===== config.mk =====
export PLATFORM = asap7
export DESIGN_NAME = im2col_row_gather
export DESIGN_NICKNAME = d
export VERILOG_FILES = /design/src/rtl/funcPckg.sv /design/src/rtl/ramPckg.sv /design/src/rtl/im2ColPckg.sv /design/src/rtl/gather_fifo.sv /design/src/rtl/im2col_row_gather.sv
export SDC_FILE = /design/constraint.sdc
export NUM_CORES = 1
export LEC_CHECK = 0
export BUFFER_PORTS_ARGS = -buffer_cell BUFx2_ASAP7_75t_R
export CORE_UTILIZATION = 54
export CORNER = BC
export CTS_CLUSTER_DIAMETER = 40
export DETAILED_ROUTE_END_ITERATION = 10
export PLACE_DENSITY = 0.9
export SETUP_SLACK_MARGIN = 2.0
export SYNTH_ARGS = -nofsm -noshare
export SYNTH_HDL_FRONTEND = slang
export SYNTH_SLANG_ARGS = --single-unit
export TNS_END_PERCENT = 50

===== constraint.sdc =====
# times in ps, capacitances in fF
create_clock -name clk -period 260 [get_ports clk]
set_input_delay 26 -clock clk [delete_from_list [all_inputs] [get_ports clk]]
set_output_delay 26 -clock clk [all_outputs]
set_load 5 [all_outputs]

===== src/rtl/funcPckg.sv =====
// Shared elaboration-time helpers.
package funcPckg;

    // Number of bits needed to hold the value n (at least 1).
    function automatic int log2(input int n);
        int r;
        r = 1;
        for (int i = 1; i < 31; i++) begin
            if ((n >> i) != 0) begin
                r = i + 1;
            end
        end
        return r;
    endfunction

endpackage


===== src/rtl/ramPckg.sv =====
// Tile RAM geometry shared by the im2col address generator and its read side.
package ramPckg;

    localparam int cNumOfRam = 8;
    localparam int cRamDepth = 16;

endpackage


===== src/rtl/im2ColPckg.sv =====
// im2col beat formats, gather output format and lane helpers.
package im2ColPckg;

    import funcPckg::*;
    import ramPckg::*;

    localparam int cMaxKerWidth = 4;
    localparam int cDataWidth   = 8;
    localparam int cBankW       = log2(cNumOfRam - 1);
    localparam int cRowW        = log2(cRamDepth - 1);

    typedef struct packed {
        logic [cMaxKerWidth-1:0][cBankW-1:0] xAddr;
        logic [cRowW-1:0]                    yAddr;
        logic [cMaxKerWidth-1:0]             dv;
        logic                                done;
    } tIm2ColOut;

    typedef struct packed {
        logic [cMaxKerWidth-1:0][cDataWidth-1:0] data;
        logic [cMaxKerWidth-1:0]                 mask;
        logic                                    last;
    } tGatherOut;

    typedef enum logic [1:0] {idle, run, drain} tIm2ColGatherState;

    // The generator fills dv from the MSB down; bit i of the result is lane i.
    function automatic logic [cMaxKerWidth-1:0] laneValid(input logic [cMaxKerWidth-1:0] dv);
        logic [cMaxKerWidth-1:0] m;
        for (int i = 0; i < cMaxKerWidth; i++) begin
            m[i] = dv[cMaxKerWidth-1-i];
        end
        return m;
    endfunction

endpackage


===== src/rtl/gather_fifo.sv =====
// Synchronous FIFO of gathered kernel rows; write-to-read latency 1 cycle.
// No full protection: the upstream credit scheme guarantees room for every push.
module gather_fifo
    import im2ColPckg::*;
#(
    parameter int cDepth = 4,
    parameter int cCntW  = $clog2(cDepth + 1)
) (
    input  logic             clk,
    input  logic             rst,
    input  logic             wr_vld_i,
    input  tGatherOut        wr_dat_i,
    output logic             rd_vld_o,
    output tGatherOut        rd_dat_o,
    input  logic             rd_rdy_i,
    output logic [cCntW-1:0] count_o
);

    localparam int cPtrW = (cDepth > 1) ? $clog2(cDepth) : 1;

    tGatherOut        mem_q [cDepth];
    logic [cPtrW-1:0] wr_ptr_q;
    logic [cPtrW-1:0] rd_ptr_q;
    logic [cCntW-1:0] count_q;
    logic             pop;

    assign pop      = rd_rdy_i && (count_q != '0);
    assign rd_vld_o = (count_q != '0);
    assign rd_dat_o = rd_vld_o ? mem_q[rd_ptr_q] : '0;
    assign count_o  = count_q;

    always_ff @(posedge clk) begin
        if (wr_vld_i) begin
            mem_q[wr_ptr_q] <= wr_dat_i;
        end
    end

    always_ff @(posedge clk or posedge rst) begin
        if (rst) begin
            wr_ptr_q <= '0;
            rd_ptr_q <= '0;
            count_q  <= '0;
        end else begin
            if (wr_vld_i) begin
                wr_ptr_q <= (wr_ptr_q == cPtrW'(cDepth - 1)) ? '0 : wr_ptr_q + 1'b1;
            end
            if (pop) begin
                rd_ptr_q <= (rd_ptr_q == cPtrW'(cDepth - 1)) ? '0 : rd_ptr_q + 1'b1;
            end
            count_q <= count_q + cCntW'(wr_vld_i) - cCntW'(pop);
        end
    end

endmodule


===== src/rtl/im2col_row_gather.sv =====
// Turns im2col bank-address beats into per-lane tile RAM reads and packed kernel rows.
// Accept-to-output latency 3 cycles; addrReady is a registered credit of cFifoDepth beats.
module im2col_row_gather
    import ramPckg::*;
    import im2ColPckg::*;
#(
    parameter int cFifoDepth = 4,
    parameter int cRdLatency = 1
) (
    input  logic                                 clk,
    input  logic                                 rst,
    input  tIm2ColOut                            addrIn,
    output logic                                 addrReady,
    output logic [cNumOfRam-1:0]                 ramRdEn,
    output logic [cNumOfRam-1:0][cRowW-1:0]      ramRdAddr,
    input  logic [cNumOfRam-1:0][cDataWidth-1:0] ramRdData,
    output tGatherOut                            dataOut,
    output logic                                 dataOutValid,
    input  logic                                 dataOutReady,
    output logic                                 busy,
    output logic                                 addrErr
);

    localparam int cCntW  = $clog2(cFifoDepth + 1);
    localparam int cUsedW = cCntW + 1;

    if (cRdLatency != 1) begin : g_bad_latency
        $error("im2col_row_gather supports only cRdLatency == 1");
    end

    tIm2ColGatherState state_q, state_d;
    logic addr_rdy_q, addr_rdy_d;
    logic err_q, err_d;
    logic [cNumOfRam-1:0] rd_en_q, rd_en_d;
    logic [cNumOfRam-1:0][cRowW-1:0] rd_addr_q, rd_addr_d;

    logic s1_vld_q, s1_vld_d, s1_last_q, s1_last_d;
    logic [cMaxKerWidth-1:0][cBankW-1:0] s1_x_q, s1_x_d;
    logic [cMaxKerWidth-1:0] s1_mask_q, s1_mask_d;
    logic s2_vld_q, s2_last_q;
    logic [cMaxKerWidth-1:0][cBankW-1:0] s2_x_q;
    logic [cMaxKerWidth-1:0] s2_mask_q;

    logic accept, pop;
    logic [cMaxKerWidth-1:0] lanes;
    logic [cCntW-1:0] fifo_cnt;
    logic [cUsedW-1:0] used_d;
    tGatherOut push_dat;

    assign pop          = dataOutValid && dataOutReady;
    assign addrReady    = addr_rdy_q;
    assign ramRdEn      = rd_en_q;
    assign ramRdAddr    = rd_addr_q;
    assign busy         = (state_q != idle);
    assign addrErr      = err_q;

    // Accept stage: decode lanes into bank reads; out-of-range banks are dropped and flagged.
    always_comb begin
        accept    = addr_rdy_q && ((addrIn.dv != '0) || addrIn.done);
        lanes     = laneValid(addrIn.dv);
        rd_en_d   = '0;
        rd_addr_d = rd_addr_q;
        err_d     = err_q;
        s1_mask_d = '0;
        s1_vld_d  = accept;
        s1_x_d    = addrIn.xAddr;
        s1_last_d = addrIn.done;
        if (accept) begin
            for (int i = 0; i < cMaxKerWidth; i++) begin
                if (lanes[i]) begin
                    if (int'(addrIn.xAddr[i]) < cNumOfRam) begin
                        s1_mask_d[i]                = 1'b1;
                        rd_en_d[addrIn.xAddr[i]]    = 1'b1;
                        rd_addr_d[addrIn.xAddr[i]]  = addrIn.yAddr;
                    end else begin
                        err_d = 1'b1;
                    end
                end
            end
        end
    end

    always_comb begin
        push_dat      = '0;
        push_dat.mask = s2_mask_q;
        push_dat.last = s2_last_q;
        for (int i = 0; i < cMaxKerWidth; i++) begin
            if (s2_mask_q[i]) begin
                push_dat.data[i] = ramRdData[s2_x_q[i]];
            end
        end
    end

    always_comb begin
        state_d = state_q;
        case (state_q)
            idle:    if (accept) state_d = addrIn.done ? drain : run;
            run:     if (accept && addrIn.done) state_d = drain;
            drain:   if (pop && dataOut.last) state_d = idle;
            default: state_d = idle;
        endcase
    end

    // Credit looks at next-cycle occupancy, so a pop only frees room one cycle later.
    always_comb begin
        used_d = cUsedW'(fifo_cnt) + cUsedW'(s2_vld_q) - cUsedW'(pop)
               + cUsedW'(s1_vld_d) + cUsedW'(s1_vld_q);
        addr_rdy_d = (state_d != drain) && (used_d < cUsedW'(cFifoDepth));
    end

    always_ff @(posedge clk or posedge rst) begin
        if (rst) begin
            state_q    <= idle;
            addr_rdy_q <= 1'b0;
            err_q      <= 1'b0;
            rd_en_q    <= '0;
            rd_addr_q  <= '0;
            s1_vld_q   <= 1'b0;
            s1_x_q     <= '0;
            s1_mask_q  <= '0;
            s1_last_q  <= 1'b0;
            s2_vld_q   <= 1'b0;
            s2_x_q     <= '0;
            s2_mask_q  <= '0;
            s2_last_q  <= 1'b0;
        end else begin
            state_q    <= state_d;
            addr_rdy_q <= addr_rdy_d;
            err_q      <= err_d;
            rd_en_q    <= rd_en_d;
            rd_addr_q  <= rd_addr_d;
            s1_vld_q   <= s1_vld_d;
            s1_x_q     <= s1_x_d;
            s1_mask_q  <= s1_mask_d;
            s1_last_q  <= s1_last_d;
            s2_vld_q   <= s1_vld_q;
            s2_x_q     <= s1_x_q;
            s2_mask_q  <= s1_mask_q;
            s2_last_q  <= s1_last_q;
        end
    end

    gather_fifo #(
        .cDepth (cFifoDepth),
        .cCntW  (cCntW)
    ) u_fifo (
        .clk      (clk),
        .rst      (rst),
        .wr_vld_i (s2_vld_q),
        .wr_dat_i (push_dat),
        .rd_vld_o (dataOutValid),
        .rd_dat_o (dataOut),
        .rd_rdy_i (dataOutReady),
        .count_o  (fifo_cnt)
    );

endmodule


==> key figures <==
Placed design
  – Place WS: -1.75 ps
  – Routability congestion estimate: 0.587
  – Estimated wirelength of the detail-placed design: 3.03 mm
  – Port bufs: 167
  – Dpl cells: 1,742

Timing
  – Clock Skew: 5.74 ps
  – Hold Vio Cnt, Final: 0
  – Final-report max-slew violation count: 0
  – Final TNS setup: -135 ps
  – Rel. slew slack: 60.4%
  – Final period util: 104%
  – Hold WS: about 2.9 ps
  – Crit path setup slack, layout: -9.83 ps
  – Final Critical Period: 270 ps
  – # setup viols final: 35
  – Unrepaired setup endpoints after global routing: yes
  – Maximum clock frequency: 3.71 GHz
  – Measured slew at the worst slew-check pin: 127 ps

Global routing
  – Vias in the first global route: 13.4k
  – Grt total ovfl: 0
  – Total global-route track usage: 12.2%
  – Largest net degree at the start of global routing: 65
  – First-pass GRT wire length: 6.83 mm

Synth
  – Syn avg cell area: 0.133 µm²
  – Yosys reg bits: 234
  – Area of the mapped netlist: 190 µm²
  – Count of cell types in the netlist: 38
  – Syn Inst Count: 1,425
  – Ys async rst share: 36.8%
  – Seq/Total Area, Yosys: between 30% and 40%
  – Main flop type after synthesis: DFFHQNx1
  – Synth Warn #: 1

Route
  – Final ANT Viol Nets: 0
  – Via count: ~15k
  – 1st-iter DRT viols: 430
  – # DRC: 0
  – TritonRoute pass-1 iters: 4
  – M4 wire length: 647 µm
  – Post-DR vias/cell: 7.75
  – M3 WL: 2.24 mm
  – Routed length per instance: 2.37 µm
  – Routed wire length: roughly 4.4 mm
  – M2 Routed Length: roughly 1.4 mm

Clock network
  – Latest clock arrival within the worst-skew pair: ~73 ps
  – Max clock buf depth: 3
  – Root Buffer: BUFx4
  – CTS tree: built
  – Clock transition at the registers of the reported paths: 12 ps
  – CTS sink cnt: between 200 and 250
  – H-tree depth: 1
  – TritonCTS buffer count: 26

Power and ir drop
  – P_sw: 2.81 mW
  – Switching Fraction: 37.5%
  – P_int: 4.69 mW
  – Sequential Power Share: 35.0%
  – P_leak: 122 nW
  – Peak VDD IR: 0.0111 V
  – Gate power share: about half
  – Clock share of power: 15.5%
  – Cell Pwr Density: between 30,000 and 40,000 nW/µm²

Floorplan
  – Full die area: 431 µm²
  – Io pins: 169
  – Die Wd: 20.8 µm
  – # rows: 69
  – Initial Util: 54.6%
  – Core Area: 348 µm²
  – Die H: between 20 and 25 µm

Worst setup path
  – Critical Path Start Type: flip-flop
  – WP buf/inv: 3
  – Max FO, Critical Path: 32
  – Worst Setup SP: u_fifo.rd_ptr_q[0]$_DFFE_PP0P_
  – Crit path max-delay cell type: DFFASRHQNx1
  – Largest stage delay on the critical path: 47 ps
  – Worst Setup End Kind: output pin
  – Reg2reg setup slack: -4 ps
  – Path type of the worst setup path: flip-flop to output pin
  – CP arrival: between 200 and 250 ps
  – Top cell by count, worst path: BUFx6f
  – RR Endpoint: addrReady$_DFF_PP0_
  – CP delay by family, top: buffers and inverters
  – R2R Path Start: u_fifo.count_o[2]$_DFF_PP0_
  – CP cell instances: BUFx6f -> BUFx12f -> NAND2x1 -> OA211x2 -> OA21x2 -> BUFx6f
  – Crit path depth: 6
  – CP required: 234 ps
  – Critical Path End: dataOut[20]
  – Reg2Reg Depth: 9

Finish
  – Area occupied by multi-input gates: 93.8 µm²
  – Most frequent cells in the layout: 235 x BUFx2, 195 x INVx1, 187 x NAND2x1
  – Final Non-Filler Cells: 1,872
  – P&R area growth vs syn: 14.7%
  – Seq. cell area: ~76 µm²
  – Filler cell count: 1,566
  – Nets: 1,805
  – ANT cells: 0
  – Most common cell after layout, fill and taps aside: BUFx2
  – Share of cells above drive strength 1: a little over two fifths

Run status
  – Outcome: finished, violations left
  – Violated checks: setup timing

Min path
  – Min-delay worst type: input port to async pin

Run
  – Maxcap violations: 0
## registers in the layout, summed over array words and instances (netlist names), 2 cells and up
| signal | count |
|---|---|
| s2_mask_q | 4 |
| u_fifo.mem_q | 148 |
| s2_x_q | 12 |
| s1_x_q | 12 |
| u_fifo.wr_ptr_q | 2 |
| state_q | 2 |
| ramRdAddr | 32 |
| ramRdEn | 8 |
| u_fifo.count_o | 3 |
| u_fifo.rd_ptr_q | 2 |
| s1_mask_q | 4 |
## power groups by stage
stage / Combinational [mW] / Clock, mW / Sequential (mW)
3_5_place_dp: 3.46 / 0 / 2.66
3_3_place_gp: 3.42 / 0 / 2.65
4_1_cts: 3.69 / 1.16 / 2.62
2_1_floorplan: 2.86 / 0 / 2.62
6_report: 3.71 / 1.16 / 2.62
5_1_grt: 3.85 / 1.21 / 2.65
## through the flow
stage          total power [mW]  util [%]  area (µm²)
3_3_place_gp               6.06      58.2         203
5_1_grt                    7.70      62.6         218
6_report                   7.49      62.6         218
2_1_floorplan              5.48         -         194
3_5_place_dp               6.12      58.2         203
4_1_cts                    7.47      62.5         218
## synthesized netlist by cell type, types with 6 or more instances
cell	n	share of area (%)
INVx1	196	4.5
NAND2x1	187	8.6
OA211x2	171	10
DFFHQNx1	148	23
OAI22x1	128	9.8
OA21x2	110	5.9
DFFASRHQNx1	86	17
AO21x1	70	3.2
BUFx2	59	2.3
AO21x2	35	1.9
NOR2x1	34	1.6
BUFx3	29	1.3
OR2x2	27	1.2
OR3x1	23	1.1
AND2x2	17	0.78
OR4x1	17	0.91
AOI21x1	12	0.74
BUFx12f	11	1.5
AND4x1	10	0.54
AND3x1	9	0.41
BUFx6f	7	0.54
OA33x2	6	0.46
XNOR2x2	6	0.51
## worst min-delay path by stage
stage,end,cells past startpoint
6_report,s1_mask_q[1]$_DFF_PP0_,5
5_1_grt,addrReady$_DFF_PP0_,5
4_1_cts,s1_mask_q[3]$_DFF_PP0_,5
3_5_place_dp,s2_x_q[11]$_DFF_PP0_,1
3_3_place_gp,s2_mask_q[2]$_DFF_PP0_,1
2_1_floorplan,s1_last_q$_DFF_PP0_,0
## area by class of cell
type,instances,area share [%]
Sequential cell,234,34.8
Clock inverter,1,0.0468
Inverter,201,4.08
Tie cell,87,1.75
Timing Repair Buffer,288,11.2
Tap cell,138,1.85
Multi-Input combinational cell,877,43.0
Clock buffer,46,3.26
## worst register-to-register path: stages, from the launching register on
cell,delay [ps]
DFFASRHQNx1,47
NAND3x1,20
AND2x2,21
XNOR2x2,28
FAx1,41
OA211x2,31
NAND2x1,9
AND4x1,23
OR3x1,12
OA211x2,18
## timing repair
item / CTS / global route
endpoints found under the hold margin: 78 / 0
setup endpoints to repair: 38 / 38
pin swaps: 6 / 6
cloned: 1 / 0
hold buffers: 78 / 0
resized for setup: 66 / 4
setup buffers: 3 / 1
## routing by layer
metal | up-vias | track usage [%] | part of all wire, %
M1 | 5410 | - | -
M2 | 7652 | 26.8 | 31
M3 | 1271 | 25.9 | 50
M4 | 173 | 3.35 | 15
M5 | 0 | 2.96 | 3.8
M6 | 0 | 0 | 0
M7 | - | 0 | 0
## cells by family after synthesis
logic type | share of synthesized area (%)
other | 0.0460
adder cells (fa/ha/maj) | 0.215
AND/OR/NAND/NOR | 15.8
AO/OA/AOI/OAI | 32.7
buffers and inverters | 10.7
flip-flops | 39.9
XOR/XNOR | 0.675
No activity file was read; power rests on OpenSTA's default activity.
